This run uses the ASAP7 PDK with modified .lib files. The gates' delay, capacitance and power values were changed, so the results differ from those of the original ASAP7. The other PDK files (.lef, .gds, wire RC) are unchanged.

--- config.mk ---
export PLATFORM = asap7
export DESIGN_NAME = ddr_a2m_wr_errchk
export DESIGN_NICKNAME = d
export VERILOG_FILES = /design/src/rtl/ddr_a2m_wr_errchk.sv
export SDC_FILE = /design/constraint.sdc
export NUM_CORES = 1
export LEC_CHECK = 0
export BUFFER_PORTS_ARGS = -buffer_cell BUFx2_ASAP7_75t_R
export CORE_MARGIN = 1
export CORE_UTILIZATION = 47
export CORNER = TC
export CTS_CLUSTER_DIAMETER = 20
export DETAILED_ROUTE_END_ITERATION = 8
export PLACE_DENSITY = 0.83
export SLEW_MARGIN = 20
export SYNTH_ARGS = -nofsm -noshare
export SYNTH_HDL_FRONTEND = slang
export SYNTH_SLANG_ARGS = --single-unit
export TC_NLDM_LIB_FILES = /design/modified/asap7sc7p5t_AO_RVT_TT_nldm_211120.lib /design/modified/asap7sc7p5t_INVBUF_RVT_TT_nldm_220122.lib /design/modified/asap7sc7p5t_OA_RVT_TT_nldm_211120.lib /design/modified/asap7sc7p5t_SIMPLE_RVT_TT_nldm_211120.lib /design/modified/asap7sc7p5t_SEQ_RVT_TT_nldm_220123.lib
--- constraint.sdc ---
# times in ps, capacitances in fF
create_clock -name ACLK -period 500 [get_ports ACLK]
set_input_delay 100 -clock ACLK [delete_from_list [all_inputs] [get_ports ACLK]]
set_output_delay 100 -clock ACLK [all_outputs]
set_load 0.5 [all_outputs]
--- src/rtl/ddr_a2m_wr_errchk.sv ---
// AXI write-request legality checker in front of the AXI-to-MBA write path.
// Legal bursts pass through; illegal bursts are drained locally and answered with an in-order SLVERR.
module ddr_a2m_wr_errchk #(
  parameter int unsigned ID_W        = 8,
  parameter int unsigned ADDR_W      = 32,
  parameter int unsigned DATA_W      = 128,
  parameter int unsigned MAX_LEN     = 255,
  parameter int unsigned ALLOW_FIXED = 0,
  parameter int unsigned CHK_4K      = 1,
  parameter int unsigned RFIFO_DEPTH = 4,
  parameter int unsigned OUTST_W     = 4
) (
  input  logic                  ACLK,
  input  logic                  ARESETN,
  input  logic                  S_AWVALID,
  output logic                  S_AWREADY,
  input  logic [ID_W-1:0]       S_AWID,
  input  logic [ADDR_W-1:0]     S_AWADDR,
  input  logic [7:0]            S_AWLEN,
  input  logic [2:0]            S_AWSIZE,
  input  logic [1:0]            S_AWBURST,
  output logic                  M_AWVALID,
  input  logic                  M_AWREADY,
  output logic [ID_W-1:0]       M_AWID,
  output logic [ADDR_W-1:0]     M_AWADDR,
  output logic [7:0]            M_AWLEN,
  output logic [2:0]            M_AWSIZE,
  output logic [1:0]            M_AWBURST,
  input  logic                  S_WVALID,
  output logic                  S_WREADY,
  input  logic [DATA_W-1:0]     S_WDATA,
  input  logic [DATA_W/8-1:0]   S_WSTRB,
  input  logic                  S_WLAST,
  output logic                  M_WVALID,
  input  logic                  M_WREADY,
  output logic [DATA_W-1:0]     M_WDATA,
  output logic [DATA_W/8-1:0]   M_WSTRB,
  output logic                  M_WLAST,
  input  logic                  M_BVALID,
  output logic                  M_BREADY,
  input  logic [ID_W-1:0]       M_BID,
  input  logic [1:0]            M_BRESP,
  output logic                  S_BVALID,
  input  logic                  S_BREADY,
  output logic [ID_W-1:0]       S_BID,
  output logic [1:0]            S_BRESP,
  output logic                  ERR_PULSE,
  output logic [4:0]            ERR_CODE
);

  localparam int unsigned MAX_SIZE = $clog2(DATA_W / 8);
  localparam int unsigned PTR_W    = $clog2(RFIFO_DEPTH);

  localparam logic [1:0] ST_IDLE  = 2'd0;
  localparam logic [1:0] ST_DRAIN = 2'd1;
  localparam logic [1:0] ST_WAITB = 2'd2;
  localparam logic [1:0] ST_RESP  = 2'd3;

  localparam logic [1:0] BURST_FIXED = 2'b00;
  localparam logic [1:0] BURST_INCR  = 2'b01;
  localparam logic [1:0] BURST_WRAP  = 2'b10;
  localparam logic [1:0] RESP_SLVERR = 2'b10;

  logic [1:0]         state_q, state_d;
  logic [OUTST_W-1:0] outst_q;
  logic [ID_W-1:0]    err_id_q;
  logic [RFIFO_DEPTH-1:0] rf_q;
  logic [PTR_W:0]     rf_wr_q, rf_rd_q;

  logic size_err, burst_err, len_err, wrap_err, bound_err, aw_err;
  logic [13:0] addr_lo, span_bytes, span_end;
  logic rf_empty, rf_full, head_err;
  logic aw_hs, w_pop, b_hs, cnt_inc;

  // Request legality, evaluated on the live AW payload
  always_comb begin
    addr_lo    = 14'(S_AWADDR[11:0]) & ~((14'(1) << S_AWSIZE) - 14'(1));
    span_bytes = (14'(S_AWLEN) + 14'(1)) << S_AWSIZE;
    span_end   = addr_lo + span_bytes;
    size_err   = 32'(S_AWSIZE) > MAX_SIZE;
    burst_err  = (S_AWBURST == 2'b11) || ((S_AWBURST == BURST_FIXED) && (ALLOW_FIXED == 0));
    len_err    = 32'(S_AWLEN) > MAX_LEN;
    wrap_err   = (S_AWBURST == BURST_WRAP) &&
                 !((S_AWLEN == 8'd1) || (S_AWLEN == 8'd3) || (S_AWLEN == 8'd7) || (S_AWLEN == 8'd15));
    bound_err  = (CHK_4K != 0) && (S_AWBURST == BURST_INCR) && (span_end > 14'd4096);
    aw_err     = size_err | burst_err | len_err | wrap_err | bound_err;
  end

  assign rf_empty = (rf_wr_q == rf_rd_q);
  assign rf_full  = (rf_wr_q[PTR_W] != rf_rd_q[PTR_W]) &&
                    (rf_wr_q[PTR_W-1:0] == rf_rd_q[PTR_W-1:0]);
  assign head_err = rf_q[rf_rd_q[PTR_W-1:0]];

  assign S_AWREADY = (state_q == ST_IDLE) && !rf_full && (outst_q != {OUTST_W{1'b1}}) &&
                     (!M_AWVALID || M_AWREADY);
  assign aw_hs     = S_AWVALID && S_AWREADY;
  assign cnt_inc   = aw_hs && !aw_err;

  // W routing follows the legality of the oldest accepted burst
  assign S_WREADY = !rf_empty && (head_err || M_WREADY);
  assign M_WVALID = !rf_empty && !head_err && S_WVALID;
  assign M_WDATA  = S_WDATA;
  assign M_WSTRB  = S_WSTRB;
  assign M_WLAST  = S_WLAST;
  assign w_pop    = S_WVALID && S_WREADY && S_WLAST;

  assign b_hs = M_BVALID && M_BREADY;

  always_ff @(posedge ACLK or negedge ARESETN) begin
    if (!ARESETN) begin
      rf_q    <= '0;
      rf_wr_q <= '0;
      rf_rd_q <= '0;
    end else begin
      if (aw_hs) begin
        rf_q[rf_wr_q[PTR_W-1:0]] <= aw_err;
        rf_wr_q <= rf_wr_q + (PTR_W+1)'(1);
      end
      if (w_pop) rf_rd_q <= rf_rd_q + (PTR_W+1)'(1);
    end
  end

  // Downstream AW register: holds stable until accepted
  always_ff @(posedge ACLK or negedge ARESETN) begin
    if (!ARESETN) begin
      M_AWVALID <= 1'b0;
      M_AWID    <= '0;
      M_AWADDR  <= '0;
      M_AWLEN   <= '0;
      M_AWSIZE  <= '0;
      M_AWBURST <= '0;
    end else if (cnt_inc) begin
      M_AWVALID <= 1'b1;
      M_AWID    <= S_AWID;
      M_AWADDR  <= S_AWADDR;
      M_AWLEN   <= S_AWLEN;
      M_AWSIZE  <= S_AWSIZE;
      M_AWBURST <= S_AWBURST;
    end else if (M_AWREADY) begin
      M_AWVALID <= 1'b0;
    end
  end

  always_ff @(posedge ACLK or negedge ARESETN) begin
    if (!ARESETN) begin
      outst_q   <= '0;
      err_id_q  <= '0;
      ERR_PULSE <= 1'b0;
      ERR_CODE  <= '0;
    end else begin
      if (cnt_inc && !b_hs)      outst_q <= outst_q + OUTST_W'(1);
      else if (!cnt_inc && b_hs) outst_q <= outst_q - OUTST_W'(1);
      ERR_PULSE <= aw_hs && aw_err;
      if (aw_hs && aw_err) begin
        err_id_q <= S_AWID;
        ERR_CODE <= {bound_err, wrap_err, len_err, burst_err, size_err};
      end
    end
  end

  always_ff @(posedge ACLK or negedge ARESETN) begin
    if (!ARESETN) state_q <= ST_IDLE;
    else          state_q <= state_d;
  end

  // Next state and B-channel muxing; the error response waits for all older legal B's
  always_comb begin
    state_d  = state_q;
    S_BVALID = M_BVALID;
    S_BID    = M_BID;
    S_BRESP  = M_BRESP;
    M_BREADY = S_BREADY;
    case (state_q)
      ST_IDLE:  if (aw_hs && aw_err) state_d = ST_DRAIN;
      ST_DRAIN: if (w_pop && head_err) state_d = ST_WAITB;
      ST_WAITB: if (outst_q == '0) state_d = ST_RESP;
      ST_RESP: begin
        S_BVALID = 1'b1;
        S_BID    = err_id_q;
        S_BRESP  = RESP_SLVERR;
        M_BREADY = 1'b0;
        if (S_BREADY) state_d = ST_IDLE;
      end
      default: state_d = ST_IDLE;
    endcase
  end

endmodule

--- asap7_excerpts/config.mk ---
# Some lines of asap7/config.mk
# The design's config.mk overrides what is set with ?=.
export DONT_USE_CELLS          = *x1p*_ASAP7* *xp*_ASAP7*
export DONT_USE_CELLS          += SDF* ICG*
export IO_PLACER_H             ?= M4
export IO_PLACER_V             ?= M5
export MIN_ROUTING_LAYER       ?= M2
export MIN_CLK_ROUTING_LAYER   ?= M4
export MAX_ROUTING_LAYER       ?= M7
--- asap7_excerpts/tech.lef ---
# Some lines of asap7/lef/asap7_tech_1x_201209.lef
LAYER M2
  TYPE ROUTING ;
  DIRECTION HORIZONTAL ;
  WIDTH 0.018 ;
  PITCH 0.045 0.036 ;
END M2
LAYER M3
  TYPE ROUTING ;
  DIRECTION VERTICAL ;
  PITCH 0.036 ;
  WIDTH 0.018 ;
END M3
LAYER M4
  TYPE ROUTING ;
  DIRECTION HORIZONTAL ;
  PITCH 0.048 ;
  WIDTH 0.024 ;
END M4
LAYER M5
  TYPE ROUTING ;
  DIRECTION VERTICAL ;
  PITCH 0.048 ;
  WIDTH 0.024 ;
END M5
LAYER M6
  TYPE ROUTING ;
  DIRECTION HORIZONTAL ;
  PITCH 0.064 ;
  WIDTH 0.032 ;
END M6
LAYER M7
  TYPE ROUTING ;
  DIRECTION VERTICAL ;
  PITCH 0.064 ;
  WIDTH 0.032 ;
  TYPE ROUTING ;
  DIRECTION VERTICAL ;
END M7
# Some lines of asap7/lef/asap7sc7p5t_28_R_1x_220121a.lef
SITE asap7sc7p5t
  CLASS CORE ;
  SIZE 0.054 BY 0.270 ;
END asap7sc7p5t
--- asap7_excerpts/setRC.tcl ---
# Some lines of asap7/setRC.tcl
# Resistance in kohm and capacitance in fF, per um of wire. Final timing uses extracted values instead.
set_layer_rc -layer M2 -resistance 4.62311E-02 -capacitance 1.84542E-01
set_layer_rc -layer M3 -resistance 3.63251E-02 -capacitance 1.53955E-01
set_layer_rc -layer M4 -resistance 2.03083E-02 -capacitance 1.89434E-01
set_layer_rc -layer M5 -resistance 1.93005E-02 -capacitance 1.71593E-01
set_layer_rc -layer M6 -resistance 1.18619E-02 -capacitance 1.76146E-01
set_layer_rc -layer M7 -resistance 1.25311E-02 -capacitance 1.47030E-01
set_wire_rc -signal -resistance 3.23151E-02 -capacitance 1.73323E-01
set_wire_rc -clock -resistance 5.13971E-02 -capacitance 1.44549E-01
--- asap7_excerpts/modified/cells.lib ---
/* modified .lib: these are not the original PDK's values */
/* An excerpt, not the whole library; the values are the modified ones that the flow read. It holds,
   for a selection of cell families, the type with the most total area after synthesis of run 1.
   Some cells of the worst setup path after synthesis of run 1 are included. Some of that path's
   arcs have their delay table, with only the index points near the path's slews and loads. Where
   several tables fit an arc's edges, the slowest sets its delay; tables that set no delay on this
   path are left out. Further tables are examples, with their first few index points only. Units and
   nominal conditions, the same in each file, are given once. Other cells, attributes and tables are
   omitted. */
/* /design/modified/asap7sc7p5t_AO_RVT_TT_nldm_211120.lib (modified) */
library (asap7sc7p5t_AO_RVT_TT_nldm_211120) {
  delay_model : table_lookup;
  capacitive_load_unit (1,ff);
  leakage_power_unit : "1pW";
  time_unit : "1ps";
  voltage_unit : "1V";
  input_threshold_pct_fall : 50;
  input_threshold_pct_rise : 50;
  nom_voltage : 0.7;
  output_threshold_pct_fall : 50;
  output_threshold_pct_rise : 50;
  slew_lower_threshold_pct_fall : 10;
  slew_lower_threshold_pct_rise : 10;
  slew_upper_threshold_pct_fall : 90;
  slew_upper_threshold_pct_rise : 90;
  lu_table_template (delay_template_7x7_x1) {
    variable_1 : input_net_transition;
    variable_2 : total_output_net_capacitance;
  }
  power_lut_template (power_template_7x7_x1) {
    variable_1 : input_transition_time;
    variable_2 : total_output_net_capacitance;
  }
  cell (AO21x1_ASAP7_75t_R) {
    area : 0.08748;
    leakage_power () {
      value : 177.146;
    }
    pin (Y) {
      direction : output;
      function : "(A1 * A2) + (B)";
      timing () {
        related_pin : "A2";
        timing_sense : positive_unate;
        timing_type : combinational;
        cell_fall (delay_template_7x7_x1) {
          index_1 ("10, 20, 40");
          index_2 ("0.72, 1.44, 2.88");
          values ( \
            "15.6471, 17.9726, 21.9196", \
            "17.9707, 20.2898, 24.3073", \
            "21.7726, 24.1912, 28.3486" \
          );
        }
      }
      internal_power () {
        related_pin : "B";
        when : "(!A1 * !A2)";
        rise_power (power_template_7x7_x1) {
          index_1 ("5, 10, 20");
          index_2 ("0.72, 1.44");
          values ( \
            "0.0747933, 0.0777932", \
            "0.0717149, 0.0745454", \
            "0.0686986, 0.0710842" \
          );
        }
      }
    }
    pin (A1) {
      direction : input;
      capacitance : 0.4337;
    }
    pin (A2) {
      direction : input;
      capacitance : 0.444616;
    }
    pin (B) {
      direction : input;
      capacitance : 0.445175;
    }
  }
}
/* /design/modified/asap7sc7p5t_INVBUF_RVT_TT_nldm_220122.lib (modified) */
library (asap7sc7p5t_INVBUF_RVT_TT_nldm_211120) {
  lu_table_template (delay_template_7x7_x1) {
    variable_1 : input_net_transition;
    variable_2 : total_output_net_capacitance;
  }
  power_lut_template (power_template_7x7_x1) {
    variable_1 : input_transition_time;
    variable_2 : total_output_net_capacitance;
  }
  cell (BUFx2_ASAP7_75t_R) {
    area : 0.0729;
    leakage_power () {
      value : 270.123;
    }
    pin (Y) {
      direction : output;
      function : "A";
      internal_power () {
        related_pin : "A";
        rise_power (power_template_7x7_x1) {
          index_1 ("5, 10, 20");
          index_2 ("1.44, 2.88, 5.76");
          values ( \
            "0.163365, 0.171178, 0.178232", \
            "0.159939, 0.167103, 0.175092", \
            "0.152807, 0.15738, 0.16251" \
          );
        }
      }
    }
    pin (A) {
      direction : input;
      capacitance : 0.603735;
    }
  }
  cell (BUFx6f_ASAP7_75t_R) {
    area : 0.1458;
    pin (Y) {
      direction : output;
      function : "A";
      timing () {
        related_pin : "A";
        timing_sense : positive_unate;
        timing_type : combinational;
        cell_rise (delay_template_7x7_x1) {
          index_1 ("5, 10, 20");
          index_2 ("2.88, 5.76, 11.52");
          values ( \
            "11.898, 13.8594, 17.3039", \
            "13.3001, 15.2575, 18.7069", \
            "15.9777, 17.9271, 21.3622" \
          );
        }
      }
    }
    pin (A) {
      direction : input;
      capacitance : 1.35924;
    }
  }
  cell (INVx1_ASAP7_75t_R) {
    area : 0.04374;
    leakage_power () {
      value : 74.6918;
    }
    pin (Y) {
      direction : output;
      function : "!A";
      timing () {
        related_pin : "A";
        timing_sense : negative_unate;
        timing_type : combinational;
        cell_fall (delay_template_7x7_x1) {
          index_1 ("10, 20, 40");
          index_2 ("0.72, 1.44");
          values ( \
            "4.55068, 5.99416", \
            "5.9626, 7.89084", \
            "7.82871, 10.5153" \
          );
        }
      }
    }
    pin (A) {
      direction : input;
      capacitance : 0.526939;
    }
  }
}
/* /design/modified/asap7sc7p5t_OA_RVT_TT_nldm_211120.lib (modified) */
library (asap7sc7p5t_OA_RVT_TT_nldm_211120) {
  lu_table_template (delay_template_7x7_x1) {
    variable_1 : input_net_transition;
    variable_2 : total_output_net_capacitance;
  }
  cell (OA211x2_ASAP7_75t_R) {
    area : 0.11664;
    leakage_power () {
      value : 153.693;
    }
    pin (Y) {
      direction : output;
      function : "(A1 * B * C) + (A2 * B * C)";
    }
    pin (A1) {
      direction : input;
      capacitance : 0.37095;
    }
    pin (A2) {
      direction : input;
      capacitance : 0.39285;
    }
    pin (B) {
      direction : input;
      capacitance : 0.299297;
    }
    pin (C) {
      direction : input;
      capacitance : 0.307385;
    }
  }
  cell (OAI21x1_ASAP7_75t_R) {
    area : 0.11664;
    pin (Y) {
      direction : output;
      function : "(!A1 * !A2) + (!B)";
      timing () {
        related_pin : "A1";
        timing_sense : negative_unate;
        timing_type : combinational;
        cell_rise (delay_template_7x7_x1) {
          index_1 ("10, 20");
          index_2 ("0.72, 1.44");
          values ( \
            "9.83434, 12.2234", \
            "12.446, 14.9591" \
          );
        }
      }
    }
    pin (A1) {
      direction : input;
      capacitance : 0.845424;
    }
    pin (A2) {
      direction : input;
      capacitance : 0.723898;
    }
    pin (B) {
      direction : input;
      capacitance : 0.950524;
    }
  }
}
/* /design/modified/asap7sc7p5t_SIMPLE_RVT_TT_nldm_211120.lib (modified) */
library (asap7sc7p5t_SIMPLE_RVT_TT_nldm_211120) {
  lu_table_template (delay_template_7x7_x1) {
    variable_1 : input_net_transition;
    variable_2 : total_output_net_capacitance;
  }
  cell (AND3x1_ASAP7_75t_R) {
    area : 0.08748;
    leakage_power () {
      value : 189.429;
    }
    pin (Y) {
      direction : output;
      function : "(A * B * C)";
    }
    pin (A) {
      direction : input;
      capacitance : 0.542575;
    }
    pin (B) {
      direction : input;
      capacitance : 0.508774;
    }
    pin (C) {
      direction : input;
      capacitance : 0.508107;
    }
  }
  cell (AND4x1_ASAP7_75t_R) {
    area : 0.10206;
    pin (Y) {
      direction : output;
      function : "(A * B * C * D)";
      timing () {
        related_pin : "D";
        timing_sense : positive_unate;
        timing_type : combinational;
        cell_rise (delay_template_7x7_x1) {
          index_1 ("10, 20");
          index_2 ("0.72, 1.44, 2.88");
          values ( \
            "16.1634, 18.3682, 22.0681", \
            "16.9894, 19.1906, 22.888" \
          );
        }
      }
    }
    pin (A) {
      direction : input;
      capacitance : 0.54705;
    }
    pin (B) {
      direction : input;
      capacitance : 0.508319;
    }
    pin (C) {
      direction : input;
      capacitance : 0.50536;
    }
    pin (D) {
      direction : input;
      capacitance : 0.522357;
    }
  }
  cell (FAx1_ASAP7_75t_R) {
    area : 0.20412;
    pin (CON) {
      direction : output;
      function : "(!A * !B) + (!A * !CI) + (!B * !CI)";
      timing () {
        related_pin : "CI";
        timing_sense : negative_unate;
        timing_type : combinational;
        when : "(!A * B)";
        cell_rise (delay_template_7x7_x1) {
          index_1 ("5, 10");
          index_2 ("1.44, 2.88, 5.76");
          values ( \
            "12.423, 18.2477, 29.7856", \
            "13.1976, 19.0271, 30.6733" \
          );
        }
      }
    }
    pin (SN) {
      direction : output;
      function : "(A * B * !CI) + (A * !B * CI) + (!A * B * CI) + (!A * !B * !CI)";
    }
    pin (A) {
      direction : input;
      capacitance : 2.02793;
    }
    pin (B) {
      direction : input;
      capacitance : 2.21635;
    }
    pin (CI) {
      direction : input;
      capacitance : 1.65885;
    }
  }
  cell (MAJx2_ASAP7_75t_R) {
    area : 0.13122;
    leakage_power () {
      value : 395.248;
    }
    pin (Y) {
      direction : output;
      function : "(A * B) + (A * C) + (B * C)";
    }
    pin (A) {
      direction : input;
      capacitance : 0.663356;
    }
    pin (B) {
      direction : input;
      capacitance : 1.25176;
    }
    pin (C) {
      direction : input;
      capacitance : 1.0645;
    }
  }
  cell (NAND2x1_ASAP7_75t_R) {
    area : 0.08748;
    leakage_power () {
      value : 136.853;
    }
    pin (Y) {
      direction : output;
      function : "(!A) + (!B)";
      timing () {
        related_pin : "A";
        timing_sense : negative_unate;
        timing_type : combinational;
        cell_fall (delay_template_7x7_x1) {
          index_1 ("5, 10, 20");
          index_2 ("0.72, 1.44");
          values ( \
            "4.33826, 5.55965", \
            "5.11115, 6.34555", \
            "6.16929, 7.62172" \
          );
        }
      }
    }
    pin (A) {
      direction : input;
      capacitance : 1.00999;
    }
    pin (B) {
      direction : input;
      capacitance : 1.01014;
    }
  }
  cell (NOR2x1_ASAP7_75t_R) {
    area : 0.08748;
    leakage_power () {
      value : 81.2422;
    }
    pin (Y) {
      direction : output;
      function : "(!A * !B)";
      timing () {
        related_pin : "A";
        timing_sense : negative_unate;
        timing_type : combinational;
        cell_rise (delay_template_7x7_x1) {
          index_1 ("5, 10");
          index_2 ("0.72, 1.44");
          values ( \
            "8.9263, 11.6247", \
            "10.3724, 13.0921" \
          );
        }
      }
    }
    pin (A) {
      direction : input;
      capacitance : 0.75102;
    }
    pin (B) {
      direction : input;
      capacitance : 0.762885;
    }
  }
  cell (OR3x1_ASAP7_75t_R) {
    area : 0.08748;
    leakage_power () {
      value : 122.495;
    }
    pin (Y) {
      direction : output;
      function : "(A) + (B) + (C)";
      timing () {
        related_pin : "A";
        timing_sense : positive_unate;
        timing_type : combinational;
        cell_fall (delay_template_7x7_x1) {
          index_1 ("10, 20, 40");
          index_2 ("0.72, 1.44, 2.88");
          values ( \
            "14.1964, 16.1021, 19.2402", \
            "15.7176, 17.6187, 20.7531", \
            "18.6179, 20.562, 23.7302" \
          );
        }
      }
    }
    pin (A) {
      direction : input;
      capacitance : 0.585594;
    }
    pin (B) {
      direction : input;
      capacitance : 0.547531;
    }
    pin (C) {
      direction : input;
      capacitance : 0.547815;
    }
  }
  cell (TIEHIx1_ASAP7_75t_R) {
    area : 0.04374;
    leakage_power () {
      value : 1.23633;
    }
    pin (H) {
      direction : output;
      function : "1";
    }
  }
  cell (XNOR2x2_ASAP7_75t_R) {
    area : 0.16038;
    leakage_power () {
      value : 475.439;
    }
    pin (Y) {
      direction : output;
      function : "(A * B) + (!A * !B)";
      timing () {
        related_pin : "A";
        timing_sense : positive_unate;
        timing_type : combinational;
        when : "B";
        cell_rise (delay_template_7x7_x1) {
          index_1 ("5, 10");
          index_2 ("1.44, 2.88, 5.76");
          values ( \
            "11.6189, 13.5798, 16.9472", \
            "12.2315, 14.1922, 17.5602" \
          );
        }
      }
    }
    pin (A) {
      direction : input;
      capacitance : 0.924022;
    }
    pin (B) {
      direction : input;
      capacitance : 0.893331;
    }
  }
}
/* /design/modified/asap7sc7p5t_SEQ_RVT_TT_nldm_220123.lib (modified) */
library (asap7sc7p5t_SEQ_RVT_TT_nldm_220123) {
  lu_table_template (delay_template_7x7) {
    variable_1 : input_net_transition;
    variable_2 : total_output_net_capacitance;
  }
  power_lut_template (passive_power_template_7x1) {
    variable_1 : input_transition_time;
  }
  cell (DFFASRHQNx1_ASAP7_75t_R) {
    area : 0.37908;
    leakage_power () {
      value : 401.091;
    }
    pin (QN) {
      direction : output;
      function : "IQN";
      timing () {
        related_pin : "CLK";
        timing_sense : non_unate;
        timing_type : rising_edge;
        cell_rise (delay_template_7x7) {
          index_1 ("5, 10");
          index_2 ("0.72, 1.44");
          values ( \
            "28.7202, 31.6247", \
            "29.686, 32.5895" \
          );
        }
      }
    }
    pin (CLK) {
      direction : input;
      capacitance : 0.41198;
      internal_power () {
        when : "(!D * !RESETN * !SETN * !QN)";
        rise_power (passive_power_template_7x1) {
          index_1 ("5, 10, 20");
          values ( \
            "0.168219, 0.166388, 0.163314" \
          );
        }
      }
    }
    pin (D) {
      direction : input;
      capacitance : 0.499894;
    }
    pin (RESETN) {
      direction : input;
      capacitance : 0.658413;
    }
    pin (SETN) {
      direction : input;
      capacitance : 0.960711;
    }
    ff (IQN,IQNN) {
      clear : "!SETN";
      clocked_on : "CLK";
      next_state : "!D";
      preset : "!RESETN";
    }
  }
}
# results with the modified .lib
# Use of the excerpt's cells after synthesis of run 1
synth_cell_usage:
  columns: ["cell", "count", "total_area_um2"]
  rows:
  - ["DFFASRHQNx1", 83, 31.464]
  - ["BUFx2", 183, 13.341]
  - ["AO21x1", 94, 8.223]
  - ["AND3x1", 80, 6.998]
  - ["INVx1", 100, 4.374]
  - ["NAND2x1", 34, 2.974]
  - ["OA211x2", 25, 2.916]
  - ["XNOR2x2", 14, 2.245]
  - ["NOR2x1", 24, 2.100]
  - ["OR3x1", 17, 1.487]
  - ["OAI21x1", 10, 1.166]
  - ["AND4x1", 11, 1.123]
  - ["BUFx6f", 7, 1.021]
  - ["MAJx2", 6, 0.787]
  - ["FAx1", 1, 0.204]
  - ["TIEHIx1", 1, 0.044]
  - ["types not in the excerpt (28)", 170, 20.193]
  - ["total", 860, 100.660]

# Worst setup path after synthesis of run 1, arc by arc
# OpenSTA, ideal clock, no wires.
synth_path_start:
  path_type: "input to register"
  input_arrival_ps: 100.0
synth_path_arcs:
  columns: ["cell", "arc", "edges", "input_transition_ps", "fanout", "output_load_fF", "arc_delay_ps"]
  rows:
  - ["BUFx6f", "A to Y", "rise to rise", 0.0, 10, 5.49, 12.3]
  - ["AND4x1", "D to Y", "rise to rise", 10.0, 1, 1.36, 18.1]
  - ["BUFx6f", "A to Y", "rise to rise", 10.7, 10, 7.37, 16.4]
  - ["NAND2x1", "A to Y", "rise to fall", 12.2, 2, 0.60, 5.1]
  - ["OA211x2", "C to Y", "fall to fall", 4.5, 4, 2.29, 32.6]
  - ["AO21x1", "A2 to Y", "fall to fall", 15.4, 1, 0.44, 16.0]
  - ["OA21x2", "A2 to Y", "fall to fall", 6.3, 2, 0.89, 18.9]
  - ["OA21x2", "A2 to Y", "fall to fall", 7.9, 1, 0.30, 18.1]
  - ["OA211x2", "C to Y", "fall to fall", 6.3, 3, 1.54, 31.3]
  - ["OA211x2", "A1 to Y", "fall to fall", 13.2, 2, 1.42, 27.9]
  - ["OAI21x1", "A1 to Y", "fall to rise", 12.9, 1, 0.52, 9.9]
  - ["AND4x1", "D to Y", "rise to rise", 11.4, 2, 1.35, 18.2]
  - ["AOI211x1", "A2 to Y", "rise to fall", 10.7, 7, 2.96, 22.8]
  - ["BUFx2", "A to Y", "fall to fall", 36.8, 10, 4.70, 28.9]
  - ["OR3x1", "A to Y", "fall to fall", 16.9, 1, 1.66, 17.6]
  - ["FAx1", "CI to CON", "fall to rise", 9.7, 3, 2.05, 15.6]
  - ["INVx1", "A to Y", "rise to fall", 28.3, 1, 0.54, 6.2]
  - ["AND3x1", "A to Y", "fall to fall", 6.4, 2, 1.25, 8.6]
  - ["AOI21x1", "A2 to Y", "fall to rise", 6.2, 1, 0.34, 7.0]
  - ["AO221x1", "A2 to Y", "rise to rise", 11.2, 1, 0.60, 20.7]
  - ["BUFx2", "A to Y", "rise to rise", 9.7, 1, 0.50, 13.5]
synth_path_end:
  arrival_ps: 465.9
  t_required_ps: 489.8
  path_slack_ps: 23.9

# results with the modified .lib
==> results of run 1 <==
[cells by family after synthesis]
logic type,share of synthesized area (%)
buffers and inverters,19.6
XOR/XNOR,3.68
adder cells (fa/ha/maj),0.985
other,0.0869
flip-flops,31.3
AO/OA/AOI/OAI,22.8
AND/OR/NAND/NOR,21.6
[power by group through the flow]
stage	logic [mW]	registers (mW)	clock network, mW
2_1_floorplan	0.311	0.243	0
3_3_place_gp	0.405	0.248	0
3_5_place_dp	0.412	0.250	0
4_1_cts	0.413	0.247	0.111
5_1_grt	0.440	0.252	0.116
6_report	0.413	0.246	0.109
[final timing paths]
kind	start	to	slack (ps)
worst max-delay path	S_AWLEN[1]	M_AWADDR[29]$_DFFE_PN0P_	75
worst min-delay path	ERR_CODE[0]$_DFFE_PN0P_	ERR_CODE[0]$_DFFE_PN0P_	31
worst max register to register	state_q[1]$_DFFE_PN0P_	outst_q[1]$_DFFE_PN0P_	232
worst min register to register	ERR_CODE[0]$_DFFE_PN0P_	ERR_CODE[0]$_DFFE_PN0P_	31
max in group asynchronous	ARESETN	M_AWADDR[1]$_DFFE_PN0P_	382
min in group asynchronous	ARESETN	rf_rd_q[2]$_DFFE_PN0P_	63
[synthesized netlist by cell type, types with 2 or more instances]
| cell type | count |
|---|---|
| OR5x1 | 3 |
| AND2x2 | 32 |
| NOR2x1 | 24 |
| OA31x2 | 2 |
| AO22x1 | 2 |
| OA211x2 | 25 |
| XOR2x2 | 8 |
| BUFx2 | 183 |
| OA22x2 | 2 |
| OR2x2 | 14 |
| OR4x1 | 8 |
| XNOR2x2 | 14 |
| AO211x2 | 6 |
| AO33x2 | 2 |
| AO21x1 | 94 |
| AOI22x1 | 2 |
| DFFASRHQNx1 | 83 |
| OA21x2 | 28 |
| NOR3x1 | 7 |
| AND4x1 | 11 |
| NAND3x1 | 4 |
| BUFx3 | 9 |
| AO221x1 | 7 |
| AOI21x1 | 15 |
| OR3x1 | 17 |
| AO32x1 | 7 |
| AND3x1 | 80 |
| MAJx2 | 6 |
| AOI211x1 | 3 |
| NAND2x1 | 34 |
| INVx1 | 100 |
| OAI21x1 | 10 |
| BUFx6f | 7 |
[state kept, by name, summed over array words and instances (netlist names), 4 cells and up]
register / flops
ERR_CODE: 4
outst_q: 4
M_AWLEN: 8
rf_q: 4
M_AWID: 8
err_id_q: 8
M_AWADDR: 32
[area by class of cell]
| class | count | area, sq um |
|---|---|---|
| inverters | 101 | 4.43 |
| clock inverters | 7 | 1.30 |
| tie cells | 84 | 3.67 |
| fillers | 1084 | 102 |
| flip-flops and latches | 83 | 31.5 |
| clock buffers | 9 | 0.919 |
| well taps | 106 | 3.09 |
| multi-input cells | 474 | 49.4 |
| repair buffers | 158 | 12.3 |
[stage by stage]
stage                     hold slack, ps  cells  worst slack [ps]  util [%]
after CTS                           31.4   1020              79.6      50.8
after global placement              31.7   1004              31.6      49.7
after detailed placement            31.9   1004              26.3      49.7
final                               31.4   1022              75.4      51.1
after global routing                32.1   1022              66.7      51.1
after floorplan                     30.6    942              23.9         -
[routing by layer]
metal / up-vias / global-route usage (%) / share of wire [%]
M1: 2750 / - / -
M5: 108 / 2.25 / 4.8
M3: 576 / 17.4 / 44
M7: - / 0 / 0
M6: 4 / 2.89 / 2.8
M2: 4028 / 22.2 / 35
M4: 233 / 3.77 / 13
==> run_results.csv, run 1 <==
group,metric,value,unit
pwr,swShare,42.4,%
grt,grt_max_degree,63,
grt,first_global_vias,6767,
finish,antenna_cells,0,
pwr,switchingPower,0.326,mW
clock_network,cts-root-buf,"BUFx4",
clock_network,cts_tree,"built",
clock_network,clk_pin_slew,20,ps
pwr,powerDensity,7210,nW/um^2
worst_hold_path,hp-class,"reg -> reg",
sta,clock.fmax,2.36,GHz
pwr,internal_power,0.442,mW
route,routed_wl,2270,um
worst_setup_path,critPathBufInv,2,
route,dr.pass1.iters,4,
pwr,peakVddDrop,2650,uV
sta,finalSetupTns,0,ps
logic_synthesis,synth_cell_types,44,
logic_synthesis,yosysTopAreaCellShare,31.3,%
die,die_x,16.6,um
clock_network,postCtsSetupBuffers,0,
worst_setup_path,path_max_fanout,31,
logic_synthesis,synthFlopType,"DFFASRHQNx1",
clock_network,cts_sinks,83,
finish,fin_area,107,sq um
sta,slew_headroom,70.7,%
logic_synthesis,yosys.area.top_type,"DFFASRHQNx1",
worst_setup_path,max_stage_delay,38,ps
route,routedWlPerCell,2.22,um
sta,worst_pin_slew,93.8,ps
die,core,209,sq um
clock_network,clk_latency,54,ps
logic_synthesis,synth_cells,860,
logic_synthesis,syn_area,101,sq um
pwr,seq_power_share,32.1,%
sta,setup_viol,0,
logic_synthesis,avgSynthCellArea,0.117,sq um
worst_setup_path,cp_data_arrival_time,465,ps
sta,hold_violations,0,
logic_synthesis,netlist_top_cells_area,"DFFASRHQNx1 31%, BUFx2 13%, AO21x1 8.2%",
route,route.vias.total,7699,
die,start_util,48.2,%
route,route.detailed.drc,0,
clock_network,cts_buffer_depth,2,
route,viasPerCell,7.53,
worst_setup_path,cp-end-kind,"register",
logic_synthesis,yosysWarnings,1,
finish,final_nets,1128,
finish,area_delta_synth_final,5.92,%
outcome,status,"complete, no violations",
worst_setup_path,path_cells,"BUFx2 > AND4x1 > NAND2x1 > OA211x2 > AO21x1 > OA21x2 > OA21x2 > OA211x2 > OA211x2 > OR3x1 > AND4x1 > AO211x2 > NAND2x1 > BUFx6f > AO21x1",
worst_setup_path,required,540,ps
clock_network,htree_levels,3,
worst_setup_path,cp_num_cells,15,
worst_setup_path,path_common_cell,"OA211x2",
logic_synthesis,async_flop_share,100,%
sta,final.setup_skew,4.95,ps
die,num_rows,53,
finish,drive_above_1_share,34.6,%
worst_setup_path,rr_worst_depth,10,
finish,layout_commonest_cell,"BUFx2",
grt,track_usage,9.59,%
clock_network,holdBufCountCts,0,
route,wl_m4,303,um
sta,fin_crit_sh,84.9,%
finish,layout_common_cells,"146 x BUFx2, 100 x INVx1, 94 x AO21x1",
die,die_area,277,sq um
logic_synthesis,yosysSeqAreaShare,31.3,%
sta,maxSlewViolCount,0,
worst_setup_path,critPathLaunchType,"primary input",
pwr,p_leak,116,nW
die,io_pins,436,
sta,finalCriticalPeriod,425,ps
place,io_buffers,146,
pwr,total_power,0.768,mW
route,dr_wl_m3,991,um
sta,rsz0062_at_grt,"no",
worst_setup_path,cpMaxStageDelayCell,"AND4x1",
grt,grt_pass1_wl,3470,um
clock_network,numCtsBuffers,9,
worst_setup_path,critical_path_class,"in -> reg",
pwr,pwr-share-clk,14.2,%
place,placed_cell_area,104,sq um
pwr,power_frac_comb,53.8,%
route,ant_nets,0,
clock_network,cts_resized,0,
job,maxCapViolCount,0,
place,place_hpwl,1770,um
grt,grt-ovfl-total,0,
place,place_congestion,0.563,
worst_hold_path,hold_depth,1,
route,drt_iter0_drc,193,
worst_setup_path,crit_family,"compound AO/OA/AOI/OAI gates",
route,m2Wirelength,799,um
die,die_y,16.6,um
logic_synthesis,ys_ff_latch,83,
Power figures use the tool's default switching activity.
==> inputs of run 2 (changes only) <==
Settings changed: ABC_AREA set to 1.
Clock period 500 ps to 410 ps, I/O delays scaled along.
# results with the modified .lib
==> run_results.csv, run 2 <==
group,metric,value,unit
grt,track_usage,9.44,%
logic_synthesis,netlist_top_cells_area,"DFFASRHQNx1 32%, BUFx2 12%, AND3x1 8.6%",
worst_setup_path,required,451,ps
route,ant_nets,0,
logic_synthesis,yosysTopAreaCellShare,32.1,%
worst_setup_path,reg2reg_to,"err_id_q[3]$_DFFE_PN0P_",
die,num_rows,53,
die,io_pins,436,
worst_setup_path,path_max_fanout,7,
grt,grt_max_degree,48,
clock_network,cts_buffer_depth,2,
sta,hold_ws,33.3,ps
sta,fin_crit_sh,87.3,%
worst_setup_path,rr_worst_depth,7,
finish,seq_area,31.5,sq um
logic_synthesis,async_flop_share,100,%
sta,finalSetupTns,0,ps
finish,drive_above_1_share,30.0,%
finish,fill_cells,1094,
sta,worst_pin_slew,170,ps
sta,maxSlewViolCount,0,
place,place_hpwl,1730,um
clock_network,htree_levels,3,
logic_synthesis,yosys-top-cells-count,"166 x BUFx2, 123 x INVx1, 96 x AND3x1, 84 x AO21x1, 83 x DFFASRHQNx1",
worst_setup_path,crit_end,"outst_q[2]$_DFFE_PN0P_",
logic_synthesis,synthFlopType,"DFFASRHQNx1",
worst_setup_path,path_common_cell,"NAND2x1",
sta,hold_violations,0,
job,maxCapViolCount,0,
pwr,peakVddDrop,3220,uV
pwr,total_power,0.928,mW
logic_synthesis,avgSynthCellArea,0.115,sq um
clock_network,cts_resized,0,
pwr,internal_power,0.522,mW
logic_synthesis,ys_ff_latch,83,
worst_setup_path,critPathLaunchType,"primary input",
grt,grt-ovfl-total,0,
worst_setup_path,path_cells,"BUFx2 > AND2x4 > NAND3x1 > XOR2x1 > NAND2x1 > NAND2x1 > AOI21x1 > OAI21x1 > XOR2x2 > AND2x2 > NAND3x1 > AOI21x1 > AOI21x1 > NOR2x1 > XNOR2x2 > NAND2x1 > AOI21x1 > NAND3x1 > FAx1 > NOR2x1 > NAND2x1 > NAND2x1 > XOR2x2",
worst_setup_path,cp_data_arrival_time,399,ps
die,core,206,sq um
pwr,switchingPower,0.406,mW
worst_setup_path,cp-end-kind,"register",
clock_network,cts-root-buf,"BUFx4",
logic_synthesis,yosys.area.top_type,"DFFASRHQNx1",
grt,grt_pass1_wl,3260,um
clock_network,clk_pin_slew,21,ps
sta,clock.fmax,2.79,GHz
finish,final_nets,1149,
route,route.detailed.drc,0,
clock_network,postCtsSetupBuffers,0,
route,routedWlPerCell,2.03,um
pwr,p_leak,120,nW
worst_setup_path,crit_family,"simple AND/OR/NAND/NOR gates",
route,route.vias.total,6990,
route,drt_iter0_drc,94,
pwr,seq_power_share,29.3,%
worst_setup_path,critPathBufInv,1,
route,dr.pass1.iters,4,
die,start_util,47.7,%
logic_synthesis,yosysSeqAreaShare,32.1,%
sta,setup_viol,0,
logic_synthesis,synth_cells,849,
grt,first_global_vias,6625,
worst_setup_path,cpMaxStageDelayCell,"AOI21x1",
die,die_x,16.4,um
worst_setup_path,critical_path_class,"in -> reg",
worst_setup_path,max_stage_delay,28,ps
finish,layout_commonest_cell,"BUFx2",
worst_setup_path,cp_num_cells,23,
finish,largest_register_ffs,32,
finish,multi_input_area,47.6,sq um
clock_network,numCtsBuffers,9,
logic_synthesis,synth_most_common_cell,"BUFx2",
die,die_y,16.4,um
finish,antenna_cells,0,
sta,final.setup_skew,3.08,ps
logic_synthesis,synth_cell_types,31,
route,routed_wl,2120,um
worst_setup_path,r2r_slack,182,ps
pwr,swShare,43.8,%
logic_synthesis,yosysWarnings,1,
logic_synthesis,syn_area,98.0,sq um
finish,largest-register,"M_AWADDR",
place,place_congestion,0.573,
place,io_buffers,146,
clock_network,cts_sinks,83,
outcome,status,"complete, no violations",
clock_network,clk_latency,52,ps
pwr,pwr-share-clk,14.5,%
clock_network,holdBufCountCts,0,
sta,finalCriticalPeriod,358,ps
sta,rsz0062_at_grt,"no",
worst_setup_path,r2r_start,"outst_q[0]$_DFFE_PN0P_",
pwr,power_frac_comb,56.2,%
clock_network,cts_tree,"built",
finish,area_delta_synth_final,8.64,%
pwr,powerDensity,8720,nW/um^2
sta,slew_headroom,46.9,%
finish,layout_common_cells,"146 x BUFx2, 123 x INVx1, 96 x AND3x1",
die,die_area,270,sq um
worst_setup_path,critPathLaunch,"S_AWLEN[2]",
route,viasPerCell,6.70,
worst_hold_path,hp-class,"reg -> reg",
[run 2: cell count changes in the layout (fill, tap and decap cells not counted), moves of 8 or more]
cell     delta
NAND2x1    +34
NAND3x1    +26
INVx1      +23
OA211x2    -23
OA21x2     -23
XOR2x2     +22
AND3x1     +16
AOI21x1    +15
AO21x1     -10
BUFx3      +10
OAI21x1     +9
AND4x1      -8
[run 2: area by class of cell]
| type | count | area share (%) |
|---|---|---|
| sequential | 83 | 29.5 |
| tap | 106 | 2.90 |
| inverter | 125 | 5.18 |
| clock inverter | 7 | 1.04 |
| multi-input combinational | 459 | 44.7 |
| timing repair buffer | 170 | 12.4 |
| clock buffer | 9 | 0.863 |
| tie | 84 | 3.45 |
[run 2: cell families (layout without fill, tap and decap cells)]
| kind of cell | after synthesis | after routing | share of synthesized area (%) |
|---|---|---|---|
| AO/OA/AOI/OAI | 141 | 141 | 14.2 |
| buffers and inverters | 305 | 311 | 19.3 |
| flip-flops | 83 | 83 | 32.1 |
| other | 2 | 84 | 0.0893 |
| adder cells (fa/ha/maj) | 5 | 5 | 0.744 |
| XOR/XNOR | 43 | 43 | 7.05 |
| AND/OR/NAND/NOR | 270 | 270 | 26.5 |
[run 2: routing by layer]
layer  vias up  routed length, um  global-route usage, %
M7           -                  0                      0
M6           0                 30                   1.39
M5          72                169                   3.89
M4         294                328                   5.56
M3         420                912                   17.3
M2        3585                679                   19.3
M1        2619                  -                      -
[run 2: per-stage QoR]
stage / setup WS (ps) / area [sq um] / cells / util [%]
after floorplan: 15.4 / 102 / 931 / -
after global placement: 6.81 / 104 / 1027 / 50.8
after detailed placement: 1.34 / 104 / 1027 / 50.8
after CTS: 54.4 / 106 / 1043 / 51.8
after global routing: 40.5 / 106 / 1043 / 51.8
final: 52.0 / 106 / 1043 / 51.8
[run 2: power by group through the flow]
stage                     clock, mW  combinational, mW  sequential, mW
after floorplan                   0              0.391           0.269
after global placement            0              0.518           0.274
after detailed placement          0              0.524           0.276
after CTS                     0.137              0.526           0.272
after global routing          0.144              0.556           0.277
final                         0.135              0.522           0.272
[run 2: how the worst min path moves through the flow]
stage	startpoint	to	slack [ps]	cells past startpoint
final	M_AWBURST[0]$_DFFE_PN0P_	M_AWBURST[0]$_DFFE_PN0P_	33	1
after global routing	M_AWBURST[0]$_DFFE_PN0P_	M_AWBURST[0]$_DFFE_PN0P_	34	1
after CTS	M_AWBURST[0]$_DFFE_PN0P_	M_AWBURST[0]$_DFFE_PN0P_	34	1
after detailed placement	M_AWBURST[0]$_DFFE_PN0P_	M_AWBURST[0]$_DFFE_PN0P_	34	1
after global placement	M_AWBURST[0]$_DFFE_PN0P_	M_AWBURST[0]$_DFFE_PN0P_	35	1
after floorplan	M_AWBURST[0]$_DFFE_PN0P_	M_AWBURST[0]$_DFFE_PN0P_	31	1
==> inputs of run 3 (changes only) <==
==> constraint.sdc (replaced) <==
# times in ps, capacitances in fF
create_clock -name ACLK -period 410 [get_ports ACLK]
set_input_delay 0 -clock ACLK [delete_from_list [all_inputs] [get_ports ACLK]]
set_output_delay 0 -clock ACLK [all_outputs]
set_load 0.5 [all_outputs]
# results with the modified .lib
==> run_results.csv, run 3 (synthesis results as in run 2) <==
group,metric,value,unit
sta,slew_headroom,32.2,%
worst_setup_path,crit_end,"M_AWADDR[20]$_DFFE_PN0P_",
worst_setup_path,critical_path_class,"in -> reg",
clock_network,clk_pin_slew,21,ps
worst_setup_path,reg2reg_to,"M_AWSIZE[2]$_DFFE_PN0P_",
route,dr.pass1.iters,4,
worst_setup_path,critPathLaunchType,"primary input",
job,maxCapViolCount,0,
finish,finalNonFillerCells,1203,
worst_setup_path,r2r_slack,154,ps
route,routed_wl,2420,um
pwr,seq_power_share,28.0,%
sta,hold_violations,0,
route,drt_iter0_drc,130,
finish,fin_area,118,sq um
worst_setup_path,cp_data_arrival_time,390,ps
finish,area_delta_synth_final,20.4,%
finish,seq_area,31.5,sq um
route,routedWlPerCell,2.01,um
die,io_pins,436,
grt,grt-ovfl-total,0,
worst_setup_path,cpMaxStageDelayCell,"BUFx3",
place,io_buffers,146,
grt,track_usage,10.7,%
die,die_x,16.4,um
finish,antenna_cells,0,
finish,multi_input_area,47.6,sq um
clock_network,cts_sinks,83,
finish,fill_cells,1005,
worst_setup_path,r2r_start,"outst_q[0]$_DFFE_PN0P_",
grt,grt_pass1_wl,3700,um
grt,grt_max_degree,63,
route,route.vias.total,7851,
finish,final_nets,1309,
die,core,206,sq um
clock_network,postCtsSetupBuffers,0,
clock_network,cts-root-buf,"BUFx4",
pwr,swShare,44.3,%
sta,worst_pin_slew,217,ps
sta,hold_ws,0.0105,ps
place,place_hpwl,1710,um
clock_network,clk_latency,54,ps
pwr,internal_power,0.541,mW
die,start_util,47.7,%
die,die_area,270,sq um
sta,rsz0062_at_grt,"no",
pwr,powerDensity,8230,nW/um^2
place,placed_cell_area,103,sq um
sta,final.setup_skew,3.99,ps
route,viasPerCell,6.53,
sta,finalCriticalPeriod,347,ps
worst_setup_path,cp-end-kind,"register",
worst_setup_path,critPathLaunch,"S_AWSIZE[1]",
outcome,status,"complete, no violations",
sta,clock.fmax,2.88,GHz
worst_setup_path,path_max_fanout,41,
clock_network,cts_tree,"built",
finish,largest_register_ffs,32,
pwr,p_leak,144,nW
sta,setup_viol,0,
worst_hold_path,hp-class,"in -> out",
clock_network,numCtsBuffers,9,
finish,largest-register,"M_AWADDR",
worst_setup_path,required,453,ps
pwr,power_frac_comb,57.4,%
finish,layout_commonest_cell,"BUFx2",
die,num_rows,53,
clock_network,cts_resized,0,
sta,finalSetupTns,0,ps
clock_network,cts_buffer_depth,2,
worst_setup_path,max_stage_delay,48,ps
grt,first_global_vias,7493,
worst_setup_path,path_cells,"BUFx2 > BUFx2 > INVx1 > BUFx3 > AO21x1 > NAND2x1 > AOI21x1 > XOR2x2 > NAND2x1 > NAND2x1 > NAND3x1 > AOI21x1 > AOI21x1 > NOR2x1 > XNOR2x2 > NAND2x1 > AOI21x1 > BUFx3 > AND3x1 > BUFx2 > AO21x1",
route,route.detailed.drc,0,
place,placedCellCount,1013,
worst_setup_path,rr_worst_depth,7,
die,die_y,16.4,um
finish,layout_common_cells,"320 x BUFx2, 123 x INVx1, 96 x AND3x1",
clock_network,holdBufCountCts,173,
sta,maxSlewViolCount,0,
place,place_congestion,0.572,
clock_network,htree_levels,3,
pwr,switchingPower,0.430,mW
route,ant_nets,0,
pwr,pwr-share-clk,14.6,%
pwr,peakVddDrop,3900,uV
sta,fin_crit_sh,84.5,%
finish,drive_above_1_share,40.2,%
pwr,total_power,0.971,mW
run 3: how the worst min path moves through the flow:
stage | end | from | cells after the start | slack [ps]
6_report | M_WDATA[124] | S_WDATA[124] | 0 | 0.01
5_1_grt | M_WDATA[85] | S_WDATA[85] | 0 | 0.01
4_1_cts | M_WDATA[0] | S_WDATA[0] | 0 | 0.01
3_5_place_dp | M_WDATA[0] | S_WDATA[0] | 0 | 0.01
3_3_place_gp | M_WDATA[0] | S_WDATA[0] | 0 | 0.01
2_1_floorplan | ERR_CODE[0]$_DFFE_PN0P_ | ARESETN | 0 | -12
run 3: power groups by stage:
stage,clock network [mW],registers (mW),logic (mW)
after detailed placement,0,0.275,0.517
final,0.141,0.272,0.557
after floorplan,0,0.269,0.391
after global placement,0,0.274,0.510
after CTS,0.143,0.271,0.551
after global routing,0.150,0.278,0.589
run 3: area by class of cell:
type                    count  area share [%]
multi-input cells         459            40.3
clock buffers               9           0.778
clock inverters             7            1.37
tie cells                  84            3.11
flip-flops and latches     83            26.7
inverters                 125            4.67
well taps                 106            2.62
repair buffers            330            20.5
run 3: stage by stage:
step           setup slack, ps  utilization (%)
6_report                  63.4             57.4
5_1_grt                   56.1             57.4
4_1_cts                   69.8             57.4
3_5_place_dp              41.1             50.0
3_3_place_gp              48.9             50.0
2_1_floorplan             97.4                -
run 3: routing by layer:
metal	track usage [%]	routed length, um
M2	21.6	754
M3	21.1	1100
M4	5.77	364
M5	3.56	167
M6	1.39	30
M7	0	0
run 3: critical path: cells and delay by family:
kind	cells	cell delay, ps
buffers and inverters	6	156
AO/OA/AOI/OAI	6	100
XOR/XNOR	2	38
AND/OR/NAND/NOR	7	78
